`src/rtl/mouse_tracker_param.sv`:
```
// Cursor tracker that sits between the ps2_mouse decoder and the game logic.
// Integrates PS/2 motion packets into a clamped screen position, maps the
// position onto a block grid, generates click pulses, and detects an
// N-consecutive-right-click cheat gesture that expires after a timeout.
// Ports:
//   clk, rst            : clock, synchronous active-high reset
//   pkt_*               : decoded packet fields, valid while pkt_valid=1
//   freeze              : hold cursor, count and timeout; suppress pulses
//   recenter            : move the cursor to screen centre
//   mouse_x/mouse_y     : cursor position
//   mouse_inblock/_x/_y : grid hit flag and block coordinates
//   l_click/r_click     : one-cycle press pulses
//   l_held              : stored left-button level
//   cheat_activate      : one-cycle pulse when the gesture completes
module mouse_tracker_param #(
  parameter int unsigned SCREEN_W      = 640,
  parameter int unsigned SCREEN_H      = 480,
  parameter int unsigned SPEED_SHIFT   = 0,
  parameter int unsigned GRID_X0       = 64,
  parameter int unsigned GRID_Y0       = 0,
  parameter int unsigned BLOCK_W       = 32,
  parameter int unsigned BLOCK_H       = 60,
  parameter int unsigned GRID_COLS     = 18,
  parameter int unsigned GRID_ROWS     = 8,
  parameter int unsigned CHEAT_CLICKS  = 4,
  parameter int unsigned CHEAT_TIMEOUT = 50000000
) (
  input  logic       clk,
  input  logic       rst,
  input  logic       pkt_valid,
  input  logic [7:0] pkt_x,
  input  logic       pkt_x_sign,
  input  logic       pkt_x_ov,
  input  logic [7:0] pkt_y,
  input  logic       pkt_y_sign,
  input  logic       pkt_y_ov,
  input  logic       pkt_l,
  input  logic       pkt_r,
  input  logic       freeze,
  input  logic       recenter,
  output logic [9:0] mouse_x,
  output logic [8:0] mouse_y,
  output logic       mouse_inblock,
  output logic [4:0] mouse_block_x,
  output logic [2:0] mouse_block_y,
  output logic       l_click,
  output logic       r_click,
  output logic       l_held,
  output logic       cheat_activate
);

  localparam int unsigned TMO_W = (CHEAT_TIMEOUT < 2) ? 1 : $clog2(CHEAT_TIMEOUT + 1);
  localparam int unsigned CNT_W = 3;
  localparam logic [9:0]  CX = 10'(SCREEN_W / 2);
  localparam logic [8:0]  CY = 9'(SCREEN_H / 2);
  localparam logic signed [12:0] X_MAX = 13'(SCREEN_W - 1);
  localparam logic signed [12:0] Y_MAX = 13'(SCREEN_H - 1);
  localparam logic [TMO_W-1:0] TMO_LIMIT = TMO_W'(CHEAT_TIMEOUT);
  localparam logic [CNT_W-1:0] CNT_FIRE  = CNT_W'(CHEAT_CLICKS);

  // Map a pixel to {inblock, block_x, block_y}; quotient found by a compare chain.
  function automatic logic [8:0] map_blk(input logic [9:0] x, input logic [8:0] y);
    logic       inb;
    logic [4:0] bx;
    logic [2:0] by;
    int         xo;
    int         yo;
    xo  = int'(x) - int'(GRID_X0);
    yo  = int'(y) - int'(GRID_Y0);
    bx  = '0;
    by  = '0;
    inb = (xo >= 0) && (xo < int'(GRID_COLS * BLOCK_W)) &&
          (yo >= 0) && (yo < int'(GRID_ROWS * BLOCK_H));
    if (inb) begin
      for (int k = 1; k < int'(GRID_COLS); k++)
        if (xo >= k * int'(BLOCK_W)) bx = 5'(k);
      for (int k = 1; k < int'(GRID_ROWS); k++)
        if (yo >= k * int'(BLOCK_H)) by = 3'(k);
    end
    return {inb, bx, by};
  endfunction

  logic                 r_lvl;
  logic [CNT_W-1:0]     cnt_q;
  logic [TMO_W-1:0]     tmo_q;

  logic signed [12:0]   dx_c, dy_c, nx_c, ny_c;
  logic [9:0]           x_mv_c;
  logic [8:0]           y_mv_c;
  logic                 l_press_c, r_press_c, tmo_hit_c, cheat_c;
  logic [CNT_W-1:0]     cnt_c, base_c, inc_c;
  logic [TMO_W-1:0]     tmo_c;

  // Scaled motion deltas; an overflowed axis contributes nothing. Screen y grows downward.
  always_comb begin
    dx_c = '0;
    dy_c = '0;
    if (!pkt_x_ov) dx_c = $signed({{4{pkt_x_sign}}, pkt_x_sign, pkt_x}) <<< SPEED_SHIFT;
    if (!pkt_y_ov) dy_c = -($signed({{4{pkt_y_sign}}, pkt_y_sign, pkt_y}) <<< SPEED_SHIFT);
    nx_c = $signed({3'b000, mouse_x}) + dx_c;
    ny_c = $signed({4'b0000, mouse_y}) + dy_c;
    if (nx_c < 13'sd0)      x_mv_c = '0;
    else if (nx_c > X_MAX)  x_mv_c = 10'(X_MAX);
    else                    x_mv_c = nx_c[9:0];
    if (ny_c < 13'sd0)      y_mv_c = '0;
    else if (ny_c > Y_MAX)  y_mv_c = 9'(Y_MAX);
    else                    y_mv_c = ny_c[8:0];
  end

  // Press detection and cheat counter next state; a left press beats a right press.
  always_comb begin
    l_press_c = pkt_valid & pkt_l & ~l_held;
    r_press_c = pkt_valid & pkt_r & ~r_lvl;
    tmo_hit_c = (cnt_q != '0) && (tmo_q == TMO_LIMIT);
    cnt_c     = cnt_q;
    tmo_c     = tmo_q;
    cheat_c   = 1'b0;
    base_c    = tmo_hit_c ? '0 : cnt_q;
    inc_c     = base_c + CNT_W'(1);
    if (!freeze) begin
      if (l_press_c) begin
        cnt_c = '0;
        tmo_c = '0;
      end else if (r_press_c) begin
        tmo_c = '0;
        if (inc_c == CNT_FIRE) begin
          cnt_c   = '0;
          cheat_c = 1'b1;
        end else begin
          cnt_c = inc_c;
        end
      end else if (tmo_hit_c) begin
        cnt_c = '0;
        tmo_c = '0;
      end else if (cnt_q != '0) begin
        tmo_c = tmo_q + TMO_W'(1);
      end
    end
  end

  always_ff @(posedge clk) begin
    if (rst) begin
      mouse_x        <= CX;
      mouse_y        <= CY;
      {mouse_inblock, mouse_block_x, mouse_block_y} <= map_blk(CX, CY);
      l_click        <= 1'b0;
      r_click        <= 1'b0;
      l_held         <= 1'b0;
      r_lvl          <= 1'b0;
      cheat_activate <= 1'b0;
      cnt_q          <= '0;
      tmo_q          <= '0;
    end else begin
      if (!freeze) begin
        if (recenter) begin
          mouse_x <= CX;
          mouse_y <= CY;
        end else if (pkt_valid) begin
          mouse_x <= x_mv_c;
          mouse_y <= y_mv_c;
        end
      end
      {mouse_inblock, mouse_block_x, mouse_block_y} <= map_blk(mouse_x, mouse_y);
      // Levels track every packet, even frozen ones, so unfreezing makes no false edge.
      if (pkt_valid) begin
        l_held <= pkt_l;
        r_lvl  <= pkt_r;
      end
      l_click        <= l_press_c & ~freeze;
      r_click        <= r_press_c & ~freeze;
      cheat_activate <= cheat_c;
      cnt_q          <= cnt_c;
      tmo_q          <= tmo_c;
    end
  end

endmodule
```
`config.mk`:
```
export PLATFORM = ihp-sg13g2
export DESIGN_NAME = mouse_tracker_param
export DESIGN_NICKNAME = d
export VERILOG_FILES = /design/src/rtl/mouse_tracker_param.sv
export SDC_FILE = /design/constraint.sdc
export NUM_CORES = 1
export LEC_CHECK = 0
export ABC_AREA = 1
export ABC_CLOCK_PERIOD_IN_PS = 1700
export BUFFER_PORTS_ARGS = -buffer_cell sg13g2_buf_2
export CAP_MARGIN = 20
export CELL_PAD_IN_SITES_DETAIL_PLACEMENT = 1
export CELL_PAD_IN_SITES_GLOBAL_PLACEMENT = 1
export CORE_UTILIZATION = 40
export CTS_CLUSTER_DIAMETER = 120
export DETAILED_ROUTE_END_ITERATION = 8
export PLACE_DENSITY_LB_ADDON = 0.1
export SLEW_MARGIN = 20
export SYNTH_ARGS = -nofsm -noshare
export SYNTH_HDL_FRONTEND = slang
export SYNTH_SLANG_ARGS = --single-unit
```
`constraint.sdc`:
```
create_clock -name clk -period 1.7 [get_ports clk]
set_input_delay 0.34 -clock clk [delete_from_list [all_inputs] [get_ports clk]]
set_output_delay 0.34 -clock clk [all_outputs]
set_load 0.005 [all_outputs]
```
`ihp-sg13g2_excerpts/config.mk`:
```
# Some lines of ihp-sg13g2/config.mk
# The design's config.mk overrides what is set with ?=.
export DONT_USE_CELLS += \
sg13g2_lgcp_1 \
sg13g2_sighold \
sg13g2_slgcp_1 \
sg13g2_dfrbp_2
export IO_PLACER_V ?= Metal2
export IO_PLACER_H ?= Metal3
export MIN_ROUTING_LAYER    ?= Metal2
export MAX_ROUTING_LAYER    ?= Metal5
```
`ihp-sg13g2_excerpts/tech.lef`:
```
# Some lines of ihp-sg13g2/lef/sg13g2_tech.lef
LAYER Metal1
  TYPE ROUTING ;
  DIRECTION HORIZONTAL ;
  PITCH 0.42 ;
  WIDTH 0.16 ;
END Metal1
LAYER Metal2
  TYPE ROUTING ;
  DIRECTION VERTICAL ;
  PITCH 0.48 ;
  WIDTH 0.20 ;
END Metal2
LAYER Metal3
  TYPE ROUTING ;
  DIRECTION HORIZONTAL ;
  PITCH 0.42 ;
  WIDTH 0.20 ;
END Metal3
LAYER Metal4
  TYPE ROUTING ;
  DIRECTION VERTICAL ;
  PITCH 0.48 ;
  WIDTH 0.20 ;
END Metal4
LAYER Metal5
  TYPE ROUTING ;
  DIRECTION HORIZONTAL ;
  PITCH 0.42 ;
  WIDTH 0.20 ;
END Metal5
# Some lines of ihp-sg13g2/lef/sg13g2_stdcell.lef
SITE CoreSite
  CLASS CORE ;
  SIZE 0.48 BY 3.78 ;
END CoreSite
```
`ihp-sg13g2_excerpts/setRC.tcl`:
```
# Some lines of ihp-sg13g2/setRC.tcl
# kohm/um and pF/um, for estimates until the routed wires are extracted.
set_layer_rc -layer Metal2 -resistance 2.53519E-03 -capacitance 1.69121E-04
set_layer_rc -layer Metal3 -resistance 1.54329E-03 -capacitance 1.82832E-04
set_layer_rc -layer Metal4 -resistance 6.31424E-04 -capacitance 1.66454E-04
set_layer_rc -layer Metal5 -resistance 6.84051E-04 -capacitance 8.57431E-05
set_wire_rc -signal -resistance 2.07259E-03 -capacitance 1.73072E-04
set_wire_rc -clock -resistance 2.48603E-03 -capacitance 1.44812E-04
```
`ihp-sg13g2_excerpts/cells.lib`:
```
/* An excerpt, not the whole library; the values are those that the flow read. Cells: for some kinds
   of gate, the type with the most total area after synthesis of the first run. It also covers part
   of the worst setup path after synthesis of the first run. Some of that path's arcs have their
   delay table, in full. The other tables are samples, cut to their first index points. Everything
   else is left out. */
/* ihp-sg13g2/lib/sg13g2_stdcell_typ_1p20V_25C.lib */
library (sg13g2_stdcell_typ_1p20V_25C) {
  delay_model : table_lookup;
  capacitive_load_unit (1,pf);
  leakage_power_unit : "1pW";
  time_unit : "1ns";
  voltage_unit : "1V";
  nom_temperature : 25;
  nom_voltage : 1.2;
  operating_conditions (sg13g2_stdcell_typ_1p20V_25C) {
    process : 1;
    temperature : 25;
    voltage : 1.2;
  }
  power_lut_template (POWER_7x7ds1) {
    variable_1 : input_transition_time;
    variable_2 : total_output_net_capacitance;
  }
  lu_table_template (TIMING_DELAY_7x7ds1) {
    variable_1 : input_net_transition;
    variable_2 : total_output_net_capacitance;
  }
  power_lut_template (passive_POWER_7x1ds1) {
    variable_1 : input_transition_time;
  }
  cell (sg13g2_a21oi_1) {
    area : 9.072;
    cell_leakage_power : 114.477;
    pin (Y) {
      direction : "output";
      function : "!((A1*A2)+B1)";
      timing () {
        related_pin : "A1";
        timing_sense : negative_unate;
        timing_type : combinational;
        cell_rise (TIMING_DELAY_7x7ds1) {
          index_1 ("0.0186, 0.0966, 0.174, 0.3294, 0.6408, 1.263, 2.5074");
          index_2 ("0.001, 0.0234, 0.039, 0.0648, 0.108, 0.18, 0.3");
          values ( \
            "0.0469102, 0.178703, 0.268736, 0.417645, 0.666346, 1.08112, 1.77306", \
            "0.0726478, 0.211162, 0.301619, 0.450773, 0.700058, 1.11469, 1.80719", \
            "0.0867366, 0.238452, 0.33006, 0.479457, 0.728737, 1.14493, 1.8359", \
            "0.104241, 0.286579, 0.384197, 0.536899, 0.787412, 1.20277, 1.8944", \
            "0.123357, 0.362764, 0.476565, 0.644055, 0.90416, 1.32262, 2.015", \
            "0.142695, 0.469674, 0.613915, 0.814119, 1.10644, 1.5496, 2.25152", \
            "0.167298, 0.610371, 0.806202, 1.06678, 1.42268, 1.93598, 2.69387" \
          );
        }
      }
    }
    pin (A1) {
      direction : "input";
      capacitance : 0.00301392;
    }
    pin (A2) {
      direction : "input";
      capacitance : 0.00304949;
    }
    pin (B1) {
      direction : "input";
      capacitance : 0.00287829;
    }
  }
  cell (sg13g2_dfrbpq_1) {
    area : 48.9888;
    cell_leakage_power : 510.516;
    pin (Q) {
      direction : "output";
      function : "IQ";
    }
    pin (CLK) {
      direction : "input";
      capacitance : 0.00276968;
      internal_power () {
        rise_power (passive_POWER_7x1ds1) {
          index_1 ("0.0186, 0.0966, 0.174");
          values ( \
            "0.0110468, 0.0106605, 0.0106869" \
          );
        }
      }
    }
    pin (D) {
      direction : "input";
      capacitance : 0.00141962;
    }
    pin (RESET_B) {
      direction : "input";
      capacitance : 0.00508666;
    }
    ff (IQ,IQN) {
      clear : "RESET_B'";
      clocked_on : "CLK";
      next_state : "D";
    }
  }
  cell (sg13g2_inv_1) {
    area : 5.4432;
    cell_leakage_power : 63.0032;
    pin (Y) {
      direction : "output";
      function : "!(A)";
    }
    pin (A) {
      direction : "input";
      capacitance : 0.00286745;
    }
  }
  cell (sg13g2_nand2_1) {
    area : 7.2576;
    cell_leakage_power : 81.2456;
    pin (Y) {
      direction : "output";
      function : "!(A*B)";
      internal_power () {
        related_pin : "B";
        rise_power (POWER_7x7ds1) {
          index_1 ("0.0186, 0.0966");
          index_2 ("0.001, 0.0234, 0.039");
          values ( \
            "0.00191815, 0.00206323, 0.00203896", \
            "0.00176814, 0.00192937, 0.00193448" \
          );
        }
      }
    }
    pin (A) {
      direction : "input";
      capacitance : 0.00288593;
    }
    pin (B) {
      direction : "input";
      capacitance : 0.00297812;
    }
  }
  cell (sg13g2_nand2_2) {
    area : 10.8864;
    pin (Y) {
      direction : "output";
      function : "!(A*B)";
      timing () {
        related_pin : "A";
        timing_sense : negative_unate;
        timing_type : combinational;
        cell_rise (TIMING_DELAY_7x7ds1) {
          index_1 ("0.0186, 0.0966, 0.174, 0.3294, 0.6408, 1.263, 2.5074");
          index_2 ("0.001, 0.0468, 0.078, 0.1296, 0.216, 0.36, 0.6");
          values ( \
            "0.0204448, 0.0866931, 0.130066, 0.201709, 0.321519, 0.521535, 0.854174", \
            "0.0389719, 0.129352, 0.17423, 0.246253, 0.366263, 0.566894, 0.898911", \
            "0.0479238, 0.162963, 0.213153, 0.287989, 0.408361, 0.608127, 0.94122", \
            "0.0586559, 0.215349, 0.278572, 0.365618, 0.493871, 0.696396, 1.0294", \
            "0.0700427, 0.290943, 0.376267, 0.490198, 0.644725, 0.866484, 1.20814", \
            "0.0791267, 0.387389, 0.510154, 0.665455, 0.870482, 1.14542, 1.53377", \
            "0.0791996, 0.503868, 0.678895, 0.90381, 1.19155, 1.56492, 2.05927" \
          );
        }
      }
    }
    pin (A) {
      direction : "input";
      capacitance : 0.00559162;
    }
    pin (B) {
      direction : "input";
      capacitance : 0.00571313;
    }
  }
}
```
; ---- Word-level counts from Yosys, hierarchy flattened
; Cells that the tools add are included.
[word_totals]
elab_cells = 123
inputBits = 27
register_bits = 62
[op_classes]
eq_ne = 2
n_reduce_logical = 12
n_lt_le_gt_ge = 32
n_addsub = 6
n_bitwise = 11
mux = 45
[ops]
columns = cell, count
row1 = $mux 26, 4
row2 = $ge 11x10->1 const B, 8
row3 = $mux 5, 16
row4 = $ge 11x9->1 const B, 4
row5 = $mux 10, 4
row6 = $mux 9, 4
row7 = $mux 3, 11
row8 = $ge 9x9->1 const B, 3
row9 = $add 26x1->26 const B, 1
row10 = $eq 26x26->1 const B, 1
row11 = $lt 13x1->1 const B, 2
row12 = $mux 13, 2
row13 = $ge 11x11->1 const B, 2
row14 = $ge 11x8->1 const B, 2
row15 = $ge 9x8->1 const B, 2
row16 = $add 10x13->13, 1
row17 = $add 11x13->13, 1
row18 = $gt 13x10->1 const B, 1
row19 = $gt 13x11->1 const B, 1
row20 = $neg 9->13, 1
row21 = $ge 11x1->1 const B, 1
row22 = $ge 11x7->1 const B, 1
row23 = $lt 11x11->1 const B, 1
row24 = $sub 10x7->11 const B, 1
row25 = other kinds (17), 33

; ---- Logic depth before layout (Yosys ltp)
; Gate-level depths: netlist of the first run.
[logic_depth]
word_depth = 20
ltp_mapped = 22
ltp_nobuf = 22

; ---- Worst setup path after synthesis of the first run
; Ideal clock, no wire load.
[synth_timing]
path_type = in2reg
from = in pkt_y_ov
to = reg mouse_y[1]
n_path_buf = 3
path_slack_ns = -0.089
t_arrival_ns = 1.663
stages = 17
setup_ns = 0.126
path_cell_list = buf_8 > nor3_1 > nor2_1 > o21ai_1 > nand2_1 > nand2_2 > nand2_1 > nand2_2 > nand3_1 > nand3_1 > nand3_1 > nand4_1 > buf_2 > and3_1 > buf_2 > o21ai_1 > a21oi_1
[synth_via]
elab_chain_cells = 7
elab_cells_between_ends = 8
cone_classes = 1 x add/sub / 2 x order compare / 5 x mux
[synth_lines]
columns = element, line_no
row1 = "start, declared", 36  ; input logic pkt_y_ov,
row2 = $mux 13 *, 99  ; if (!pkt_y_ov) dy_c = -($signed({{4{pkt_y_sign}}, pkt_y_sign, pkt_y}) <<< SPEED_SHIFT);
row3 = $add 10x13->13 *, 101  ; ny_c = $signed({4'b0000, mouse_y}) + dy_c;
row4 = $gt 13x10->1, 106  ; else if (ny_c > Y_MAX) y_mv_c = 9'(Y_MAX);
row5 = $mux 9, 106
row6 = $mux 9 *, 105  ; if (ny_c < 13'sd0) y_mv_c = '0;
row7 = $mux 9 *, 158  ; end else if (pkt_valid) begin
row8 = $mux 9 *, 155  ; if (recenter) begin
row9 = "end signal, assigned", 160  ; mouse_y <= y_mv_c;
row10 = "end, declared", 42  ; output logic [8:0] mouse_y,
; Mark *: on every way between the ends. The rest lies on a longest branch, timed or not. The select of a mux whose other input is x is not followed.
; A chain may end at the register's enable or synchronous reset.

; ---- Worst setup path after layout of the first run
[layout_timing]
from = in pkt_y[1]
to = reg mouse_y[4]
[layout_via]
elab_chain_cells = 8
elab_cells_between_ends = 9
cone_classes = 2 x add/sub / 2 x order compare / 5 x mux
[layout_lines]
columns = element, line_no
row1 = "start, declared", 34  ; input logic [7:0] pkt_y,
row2 = $neg 9->13 *, 99
row3 = $mux 13 *, 99
row4 = $add 10x13->13 *, 101
row5 = $gt 13x10->1, 106
row6 = $mux 9, 106
row7 = $mux 9 *, 105
row8 = $mux 9 *, 158
row9 = $mux 9 *, 155
; Marks and branches as above.

; ---- Cells and area after synthesis of the first run, for the excerpt's cell types
[synth_cells_by_type]
columns = lib_cell, count, area_um2
row1 = dfrbpq_1, 62, 3037.3
row2 = nand2_1, 97, 704.0
row3 = a21oi_1, 63, 571.5
row4 = inv_1, 69, 375.6
row5 = nand2_2, 17, 185.1
row6 = types not in the excerpt (26), 264, 2531.1
row7 = all cells, 572, 7404.6

; ---- Slew, load and delay along the worst setup path after synthesis of the first run
; Ideal clock, no wire load.
[synth_path_start]
path_type = in2reg
input_arrival_ns = 0.3400
[synth_arcs]
columns = lib_cell, arc, edge_in_out, input_slew_ns, fanout, load_cap_pF, cell_delay_ns
row1 = buf_8, A -> X, fall -> fall, 0.0000, 7, 0.0314, 0.0648
row2 = nor3_1, A -> Y, fall -> rise, 0.0267, 2, 0.0059, 0.1231
row3 = nor2_1, B -> Y, rise -> fall, 0.1130, 2, 0.0060, 0.0638
row4 = o21ai_1, A2 -> Y, fall -> rise, 0.0435, 2, 0.0081, 0.1189
row5 = nand2_1, A -> Y, rise -> fall, 0.1184, 1, 0.0055, 0.0805
row6 = nand2_2, A -> Y, fall -> rise, 0.0606, 2, 0.0081, 0.0428
row7 = nand2_1, A -> Y, rise -> fall, 0.0362, 1, 0.0055, 0.0550
row8 = nand2_2, A -> Y, fall -> rise, 0.0527, 4, 0.0124, 0.0476
row9 = nand3_1, A -> Y, rise -> fall, 0.0490, 2, 0.0057, 0.0833
row10 = nand3_1, A -> Y, fall -> rise, 0.0842, 2, 0.0056, 0.0621
row11 = nand3_1, A -> Y, rise -> fall, 0.0493, 3, 0.0112, 0.1181
row12 = nand4_1, A -> Y, fall -> rise, 0.1196, 1, 0.0027, 0.0628
row13 = buf_2, A -> X, rise -> rise, 0.0473, 6, 0.0210, 0.1006
row14 = and3_1, A -> X, rise -> rise, 0.0546, 1, 0.0027, 0.1102
row15 = buf_2, A -> X, rise -> rise, 0.0319, 5, 0.0161, 0.0857
row16 = o21ai_1, B1 -> Y, rise -> fall, 0.0448, 1, 0.0030, 0.0467
row17 = a21oi_1, A1 -> Y, fall -> rise, 0.0430, 1, 0.0014, 0.0574
[synth_capture]
t_arrival_ns = 1.6633
t_required_ns = 1.5738
path_slack_ns = -0.0894

==> run metrics, run 1 <==
Critical Path, Cell by Cell=buf_16 > nor2_2 > buf_1 > nor3_2 > nand2_1 > o21ai_1 > nand2_1 > nand2_2 > nand2_2 > nand2_2 > nand3_1 > nand3_1 > nand3_1 > nand2_2 > xnor2_1 > nand2_2 > nand2_2 > buf_1 > nand2_2 > nand3_1 > nand2_1 > nand2_1; largest net degree at the start of global routing=17; WS Path Type=input port to flop; n_taps=0; TritonCTS sink count=62; grt ovf=0; max-fanout violation count=1; TritonCTS Buffers=17; setup TNS=-3960 ps; Worst Clk Skew=roughly 4.4 ps; worst path required time=1910 ps; CP max-delay cell=nand3_1; Max-Cap Viols=0; Min-Delay Path Class=input port to flop; Yosys cell types=31; Net Sw Frac=a little over a fifth; failing checks=max-fanout violations, negative setup slack; initial core utilization=between 40% and 50%; Syn Inst Count=572; Top Ports=59; via/cell ratio=roughly 5.5; Port Buffers=58; clock-pin slew on the worst setup and hold paths=approximately 30 ps; Slew HR=86.7%; DRT Wirelength=just over 20,000 µm; Max stage delay on crit path=approximately 200 ps; GP Congestion=around 0.48; VDD IR max=around 9 mV; Switching Power=roughly 0.00083 W; fin area=10,400 µm²; critical path endpoint category=flop; mapped cell area=7400 µm²; Worst Tran Pin Value=333 ps; Post-DP HPWL=13,800 µm; Syn Area/Cell=12.9 µm²; CTS root buf=buf_4; CTS tree=built; first-pass GRT wire length=around 32,000 µm; Final Cycle Share=118%; CTS Buffer Depth=2; drt wl/cell=~24 µm; Worst Path Max Fanout=3; Pins Over Slew Limit=0; commonest non-fill, non-tap cells in the layout=175 x buf_1, 71 x nand2_1, 68 x buf_2, 65 x inv_1, 62 x tiehi; Worst EP arrival=~2200 ps; core footprint=between 15,000 and 20,000 µm²; iteration count of the initial detailed-routing pass=4; most common cell after layout, fill and taps aside=buf_1; register bit total from synthesis=62; share of cells above drive strength 1=about 23%; Ys Warns=1; Fin. Hold Viols=0; power density cells=368 nW/µm²; drt drc=0; Fmax=around 500 MHz; Max H-tree Level=4; P_leak=between 400 and 500 nW; Post-DRT Antenna Nets=0; cell row count=35; Clock power frac=30.1%; die area=around 29,000 µm²; Cell Area, Placed=9050 µm²; drt initial violations=between 200 and 300; internal power=about 0.0030 W; critical path launch point type=input port; Die H=171 µm; R2R setup slack=-210 ps; status=complete, but fails checks; Final nets=between 900 and 1,000; Final min period=2000 ps; hold_ws=between 200 and 250 ps; die width=between 150 and 200 µm; Area growth syn-to-layout=41.1%; Flop pwr share=between 50% and 60%; routed via count=~4,800; worst slack, placed=-404 ps; initial antenna violation count=0; GRT Util Overall=approximately a tenth; RSZ-0062 raised after global routing=true; top_reg_cell synth=dfrbpq_1; Gate power share=between 10% and 20%; final worst slack=-304 ps; sequential area share after synthesis=41.0%; CP dominant cell by count=nand2_2; # setup viols final=23; Ant. Diodes=0; Clk Latency, worst-skew pair=roughly 330 ps; vias in the first global route=approximately 4,900
-- cell usage after synthesis, types with 6 or more instances --
cell / n / area, µm²
nand2_1: 97 / 704
inv_1: 69 / 376
a21oi_1: 63 / 572
dfrbpq_1: 62 / 3040
nor2_1: 44 / 319
nand3_1: 37 / 336
nor3_1: 34 / 308
o21ai_1: 32 / 290
nand2_2: 17 / 185
buf_1: 15 / 109
xnor2_1: 15 / 218
nor2b_1: 14 / 127
nand2b_1: 8 / 72.6
nor2_2: 8 / 87.1
nor4_1: 8 / 87.1
and2_1: 7 / 63.5
nand4_1: 7 / 76.2
buf_2: 6 / 54.4
-- sequential cells by signal, summed over array words and instances (netlist names) --
signal / count
r_click: 1
mouse_x: 10
mouse_inblock: 1
tmo_q: 26
mouse_block_x: 5
l_click: 1
cheat_activate: 1
l_held: 1
mouse_y: 9
cnt_q: 3
r_lvl: 1
mouse_block_y: 3
-- critical path, delay by kind of cell --
family,cells,cell delay [ps]
AND/OR/NAND/NOR,17,1420
buffers and inverters,3,240
XOR/XNOR,1,150
AO/OA/AOI/OAI,1,70
-- path summary, 6_finish.rpt --
| kind | start | end | depth (start not counted) |
|---|---|---|---|
| worst max-delay path | pkt_y[1] | mouse_y[4]$_SDFFE_PP1P_ | 22 |
| worst min-delay path | rst | tmo_q[22]$_SDFFE_PP0P_ | 2 |
| worst max register to register | mouse_y[0]$_SDFFE_PP0P_ | mouse_y[4]$_SDFFE_PP1P_ | 19 |
| worst min register to register | r_lvl$_SDFFE_PP0P_ | r_click$_SDFF_PP0_ | 1 |
-- what timing repair did --
item	4_1_cts	5_1_grt
setup buffers	70	22
resized for setup	31	52
endpoints found under the setup margin	24	38
hold buffers	0	0
pin swaps	37	47
-- area by class of cell --
cell class | count | area [µm²]
Sequential cell | 62 | 3040
Timing Repair Buffer | 249 | 2070
Clock inverter | 2 | 10.9
Fill cell | 1353 | 7460
Multi-Input combinational cell | 413 | 4040
Tie cell | 62 | 450
Clock buffer | 17 | 392
Inverter | 74 | 437
-- metrics by stage --
| stage | instances | total power (W) | utilization [%] |
|---|---|---|---|
| floorplan | 633 | 0.00236 | - |
| global placement | 782 | 0.00254 | 50.5 |
| detailed placement | 782 | 0.00256 | 50.5 |
| CTS | 870 | 0.00376 | 56.6 |
| global route | 879 | 0.00399 | 58.3 |
| finish | 879 | 0.00384 | 58.3 |
-- kinds of logic after synthesis --
family / Yosys count / synth area share (%)
AOI/OAI and AO/OA: 103 / 13.1
xor gates and xnor gates: 20 / 3.92
buffers and inverters: 96 / 8.18
DFF: 62 / 41.0
other: 1 / 0.0980
and+or+nand+nor: 290 / 33.6
-- per-layer routing --
metal / vias to the layer above / wire (µm) / share of wire, % / track usage, %
Metal4: 2 / 643 / 3.1 / 0.187
Metal3: 122 / 8050 / 39 / 13.2
Metal1: 2466 / - / - / -
Metal5: - / 2 / 0.0097 / 0
Metal2: 2211 / 12000 / 58 / 25.3
-- power by group through the flow --
| stage | Sequential (W) | Combinational (W) | Clock (W) |
|---|---|---|---|
| 3_3_place_gp | 0.00207 | 0.000474 | 0 |
| 3_5_place_dp | 0.00207 | 0.000491 | 0 |
| 2_1_floorplan | 0.00206 | 0.000300 | 0 |
| 4_1_cts | 0.00205 | 0.000538 | 0.00117 |
| 6_report | 0.00206 | 0.000630 | 0.00116 |
| 5_1_grt | 0.00206 | 0.000692 | 0.00124 |
Note: power is estimated with default switching activity, not from simulation.
==> run 2: changes to the inputs <==
- CORE_UTILIZATION: 40 -> 41
- PLACE_DENSITY: unset -> 0.88
- PLACE_DENSITY_LB_ADDON: 0.1 -> unset
==> run metrics, run 2 (same netlist as run 1, synthesis figures left out) <==
status=complete, but fails checks (unchanged); failing checks=max-fanout violations, negative setup slack (unchanged); routed via count=6,146 (was 4,801); # setup viols final=25 (was 23); Ant. Diodes=0 (unchanged); vias in the first global route=5,392 (was 4,940); worst path required time=1870 ps (was 1910 ps); fin area=10,900 µm² (was 10,400 µm²); power density cells=370 nW/µm² (was 368 nW/µm²); clock-pin slew on the worst setup and hold paths=40 ps (was 30 ps); GRT Util Overall=12.3% (was 9.33%); Max-Cap Viols=0 (unchanged); Min-Delay Path Class=input port to flop (unchanged); Final min period=2300 ps (was 2000 ps); Max stage delay on crit path=210 ps (was 200 ps); DRT Wirelength=32,300 µm (was 20,700 µm); Metal2 WL=16,000 µm (was 12,000 µm); Pins Over Slew Limit=0 (unchanged); TritonCTS Buffers=17 (unchanged); Area growth syn-to-layout=46.8% (was 41.1%); Cell Area, Placed=9010 µm² (was 9050 µm²); Post-DP HPWL=13,800 µm (about the same); Reg with most FFs=tmo_q (unchanged); via/cell ratio=6.65 (was 5.46); final worst slack=-598 ps (was -304 ps); placed insts=775 (was 782); grt ovf=0 (unchanged); initial antenna violation count=0 (unchanged); largest net degree at the start of global routing=17 (unchanged); Top Ports=59 (unchanged); critical path endpoint category=flop (unchanged); max FFs per register=26 (unchanged); WS Path Type=input port to flop (unchanged); largest registers=tmo_q: 26 flops, mouse_x: 10 flops, mouse_y: 9 flops (unchanged); DR WL Metal3=10,700 µm (was 8050 µm); die width=169 µm (was 171 µm); CTS root buf=buf_4 (unchanged); n_taps=0 (unchanged); VDD IR max=9.07 mV (was 8.81 mV); initial core utilization=41.8% (was 41.3%); Layout Cells excl Fill=924 (was 879); share of cells above drive strength 1=23.5% (was 22.9%); Port Buffers=58 (unchanged); TritonCTS sink count=62 (unchanged); Final Cycle Share=135% (was 118%); P_leak=362 nW (was 414 nW); drt wl/cell=35.0 µm (was 23.6 µm); Worst Path Max Fanout=5 (was 3); die area=28,700 µm² (was 29,300 µm²); Worst Clk Skew=11.0 ps (was 4.44 ps); Critical Path, Cell by Cell=buf_16 > nor2_2 > nand2b_2 > nor2_2 > buf_1 > nor2b_1 > nor3_1 > xor2_1 > nand3_1 > nand3_1 > nand3_1 > buf_4 > nand2_2 > xnor2_1 > nand2_2 > nand2_2 > buf_2 > o21ai_1 > a21oi_1 (was buf_16 > nor2_2 > buf_1 > nor3_2 > nand2_1 > o21ai_1 > nand2_1 > nand2_2 > nand2_2 > nand2_2 > nand3_1 > nand3_1 > nand3_1 > nand2_2 > xnor2_1 > nand2_2 > nand2_2 > buf_1 > nand2_2 > nand3_1 > nand2_1 > nand2_1); hold_ws=246 ps (was 201 ps); CTS Buffer Depth=2 (unchanged); drt initial violations=580 (was 266); Final nets=951 (was 906); CP max-delay cell=xor2_1 (was nand3_1); Worst Tran Pin Value=389 ps (was 333 ps); drt drc=0 (unchanged); Fin. Hold Viols=0 (unchanged); Slew HR=84.5% (was 86.7%); commonest non-fill, non-tap cells in the layout=213 x buf_1, 70 x buf_2, 68 x nand2_1, 63 x inv_1, 62 x tiehi (was 175 x buf_1, 71 x nand2_1, 68 x buf_2, 65 x inv_1, 62 x tiehi); critical path launch point type=input port (unchanged); iteration count of the initial detailed-routing pass=5 (was 4); worst slack, placed=-460 ps (was -404 ps); Die H=169 µm (was 171 µm); Metal4 wire length=5570 µm (was 643 µm); Clk Latency, worst-skew pair=340 ps (was 330 ps); most common cell after layout, fill and taps aside=buf_1 (unchanged); Max H-tree Level=4 (unchanged); first-pass GRT wire length=39,400 µm (was 31,600 µm); hold_buf cts=0 (unchanged); # fillers=1,348 (was 1,353); GP Congestion=0.468 (was 0.476); Fmax=435 MHz (was 499 MHz); Total Power=0.00402 W (was 0.00384 W); cell row count=35 (unchanged); core footprint=17,700 µm² (was 17,900 µm²); Post-DRT Antenna Nets=0 (unchanged); RSZ-0062 raised after global routing=true (unchanged); CTS tree=built (unchanged); Worst EP arrival=2470 ps (was 2220 ps); max-fanout violation count=1 (unchanged)
-- run 2: cell types whose count changed in the layout (fill, tap and decap cells not counted), moves of 2 or more --
| cell | previous run | this run |
|---|---|---|
| dfrbpq_1 | 59 | 57 |
| buf_1 | 175 | 213 |
| inv_4 | 1 | 3 |
| buf_2 | 68 | 70 |
| nand2_2 | 43 | 46 |
| buf_4 | 1 | 5 |
| dfrbpq_2 | 3 | 5 |
| inv_1 | 65 | 63 |
| nand2_1 | 71 | 68 |
-- run 2: cell type report --
| cell class | instances | area [µm²] | share of cell area [%] |
|---|---|---|---|
| clock buffer | 17 | 392 | 3.61 |
| sequential | 62 | 3050 | 28.0 |
| inverter | 74 | 448 | 4.12 |
| clock inverter | 2 | 10.9 | 0.100 |
| tie | 62 | 450 | 4.14 |
| timing repair buffer | 294 | 2450 | 22.5 |
| multi-input combinational | 413 | 4080 | 37.5 |
-- run 2: worst paths after layout --
check	cells after the start	startpoint	slack, ps	end
setup / recovery	19	pkt_y[1]	-600	mouse_y[0]$_SDFFE_PP0P_
hold / removal	3	pkt_l	250	l_held$_SDFFE_PP0P_
setup reg to reg	18	mouse_y[0]$_SDFFE_PP0P_	-600	mouse_y[0]$_SDFFE_PP0P_
hold reg to reg	2	tmo_q[13]$_SDFFE_PP0P_	330	tmo_q[13]$_SDFFE_PP0P_
-- run 2: metal layers --
metal / track usage, % / vias to the layer above / share of wire, %
Metal3: 14.7 / 605 / 33
Metal5: 0 / - / 0.15
Metal2: 34.5 / 2975 / 50
Metal1: - / 2558 / -
Metal4: 2.85 / 8 / 17
-- run 2: metrics by stage --
step | TNS, ps | utilization [%]
2_1_floorplan | -1030 | -
5_1_grt | -13550 | 61.4
4_1_cts | -775 | 57.6
3_5_place_dp | -6840 | 50.8
6_report | -9250 | 61.4
3_3_place_gp | -3990 | 50.8
-- run 2: repair_timing --
action,in CTS,in global routing
setup buffers,87,60
resized for setup,33,70
setup endpoints to repair,24,35
pin swaps,26,41
-- run 2: where the power goes --
group	internal, W	switching (W)	total [W]
combinational	0.000281	0.000447	0.000728
clock	0.000713	0.000514	0.00123
sequential	0.00203	0.0000432	0.00207
total	0.00302	0.00100	0.00402
-- run 2: worst max-delay path, delay by kind of cell --
family | cells | cell delay (ps)
and+or+nand+nor | 11 | 1060
xor gates and xnor gates | 2 | 420
buffers and inverters | 4 | 350
AOI/OAI and AO/OA | 2 | 270
==> run 3: changes to the inputs <==
- ABC_CLOCK_PERIOD_IN_PS: 1700 -> 2900
- CORE_UTILIZATION: 41 -> 48
- PLACE_DENSITY: 0.88 -> 0.95
- clock period: 1.7 -> 2.9 ns (I/O delays scaled with it)
==> run metrics, run 3 (same netlist as run 1, synthesis figures left out) <==
final core area utilization=58.0% (was 61.4%); critical path endpoint category=flop (unchanged); Worst EP arrival=2420 ps (was 2470 ps); VDD IR max=3.38 mV (was 9.07 mV); vias in the first global route=4,278 (was 5,392); share of cells above drive strength 1=16.0% (was 23.5%); internal power=0.00170 W (was 0.00302 W); Clock power frac=31.0% (was 30.5%); P_leak=346 nW (was 362 nW); Final Cycle Share=~77%; drt wl/cell=24.4 µm (was 35.0 µm); Switching Power=0.000429 W (was 0.00100 W); drt drc=0 (unchanged); TritonCTS sink count=62 (unchanged); Metal2 WL=9700 µm (was 16,000 µm); n_taps=0 (unchanged); largest net degree at the start of global routing=17 (unchanged); Flop pwr share=56.8% (was 51.4%); Fin. Hold Viols=0 (unchanged); Max-Cap Viols=0 (unchanged); iteration count of the initial detailed-routing pass=4 (was 5); hold_buf cts=0 (unchanged); Worst Clk Skew=8.04 ps (was 11.0 ps); CTS Buffer Depth=2 (unchanged); Max H-tree Level=4 (unchanged); setup bufs post-CTS=0 (was 87); Final nets=729 (was 951); DR WL Metal3=6730 µm (was 10,700 µm); worst path required time=3100 ps (was 1870 ps); Worst Tran Pin Value=355 ps (was 389 ps); most common cell after layout, fill and taps aside=nand2_1 (was buf_1); drt initial violations=227 (was 580); PostCTS Resize Cnt=0 (was 33); Die H=159 µm (was 169 µm); Ant. Diodes=0 (unchanged); commonest non-fill, non-tap cells in the layout=97 x nand2_1, 71 x inv_1, 63 x a21oi_1, 62 x dfrbpq_1, 62 x tiehi (was 213 x buf_1, 70 x buf_2, 68 x nand2_1, 63 x inv_1, 62 x tiehi); # fillers=1,122 (was 1,348); initial core utilization=49.4% (was 41.8%); CTS root buf=buf_4 (unchanged); DRT Wirelength=17,100 µm (was 32,300 µm); Gate power share=12.3% (was 18.1%); die area=25,300 µm² (was 28,700 µm²); Post-DRT Antenna Nets=0 (unchanged); Metal4 wire length=663 µm (was 5570 µm); grt ovf=0 (unchanged); failing checks=max-fanout violations (was max-fanout violations, negative setup slack); Pins Over Slew Limit=0 (unchanged); core footprint=15,000 µm² (was 17,700 µm²); status=complete, but fails checks (unchanged); critical path launch point type=input port (unchanged); R2R setup slack=810 ps (was -600 ps); Worst Path Max Fanout=8 (was 5); Final min period=approximately 2200 ps; Post-DP HPWL=13,200 µm (was 13,800 µm); initial antenna violation count=0 (unchanged); cell row count=32 (was 35); max-fanout violation count=1 (unchanged); Area growth syn-to-layout=17.4% (was 46.8%); via/cell ratio=5.92 (was 6.65); Top Ports=59 (unchanged); TritonCTS Buffers=17 (unchanged); CTS tree=built (unchanged); Clk Latency, worst-skew pair=330 ps (was 340 ps); die width=159 µm (was 169 µm); max FFs per register=26 (unchanged); # setup viols final=0 (was 25); GRT Util Overall=9.36% (was 12.3%); Slew HR=85.8% (was 84.5%); Net Sw Frac=20.2% (was 25.0%); GP Congestion=0.507 (was 0.468); first-pass GRT wire length=27,800 µm (was 39,400 µm); largest registers=tmo_q: 26 flops, mouse_x: 10 flops, mouse_y: 9 flops (unchanged); setup TNS=0 ps (was -9250 ps); routed via count=4,156 (was 6,146); Port Buffers=58 (unchanged); RSZ-0062 raised after global routing=false (was true); Fmax=approximately 450 MHz; clock-pin slew on the worst setup and hold paths=30 ps (was 40 ps); WS Path Type=input port to flop (unchanged); Reg with most FFs=tmo_q (unchanged); power density cells=245 nW/µm² (was 370 nW/µm²); Min-Delay Path Class=flop to flop (was input port to flop)
## run 3: stage by stage
stage | instances | setup WS [ps] | total power, W | instance area [µm²] | hold WS (ps)
global route | 702 | 402 | 0.00222 | 8690 | 328
detailed placement | 683 | 399 | 0.00147 | 8290 | 296
finish | 702 | 672 | 0.00213 | 8690 | 304
CTS | 702 | 683 | 0.00214 | 8690 | 307
global placement | 683 | 601 | 0.00145 | 8290 | 278
floorplan | 633 | 871 | 0.00138 | 7850 | 260
## run 3: cell type report
| cell class | instances | area, µm² | share of cell area [%] |
|---|---|---|---|
| multi-input combinational | 413 | 3750 | 43.2 |
| sequential | 62 | 3040 | 34.9 |
| clock buffer | 17 | 392 | 4.51 |
| tie | 62 | 450 | 5.18 |
| clock inverter | 2 | 10.9 | 0.125 |
| timing repair buffer | 72 | 628 | 7.22 |
| inverter | 74 | 419 | 4.82 |
## run 3: critical path, cell delays in order
cell and delay [ps]:
buf_2 80, inv_4 50, nand3_1 150, o21ai_1 230, nand2_1 130, nand2_2 70
nand2_2 50, nand2_2 50, nand2_2 60, nand3_1 70, nand3_1 130, nand2_2 60
nand2_1 50, nand2_1 60, nand3_1 70, nand2_1 70, nand2_1 70, nand2_2 60
nand2_2 120, nand2_1 70, nand2_1 60, a21oi_1 80
## run 3: worst paths after layout
kind / startpoint / end / cells past startpoint
setup reg to reg: mouse_x[0]$_SDFFE_PP0P_ / mouse_x[3]$_SDFFE_PP0P_ / 20
setup / recovery: pkt_x_ov / mouse_x[3]$_SDFFE_PP0P_ / 22
hold / removal: tmo_q[7]$_SDFFE_PP0P_ / tmo_q[7]$_SDFFE_PP0P_ / 2
hold reg to reg: tmo_q[7]$_SDFFE_PP0P_ / tmo_q[7]$_SDFFE_PP0P_ / 2
## run 3: per-layer routing
metal   track usage (%)  vias to the layer above  share of wire [%]
Metal5                0                        -                  0
Metal4            0.284                        0                3.9
Metal1                -                     2108                  -
Metal2             25.5                     1936                 57
Metal3             13.2                      112                 39
## run 3: power by group through the flow
stage | sequential [W] | combinational (W) | clock (W)
final | 0.00121 | 0.000262 | 0.000659
after global routing | 0.00121 | 0.000293 | 0.000712
after CTS | 0.00121 | 0.000257 | 0.000671
after detailed placement | 0.00122 | 0.000250 | 0
after global placement | 0.00122 | 0.000236 | 0
after floorplan | 0.00121 | 0.000174 | 0
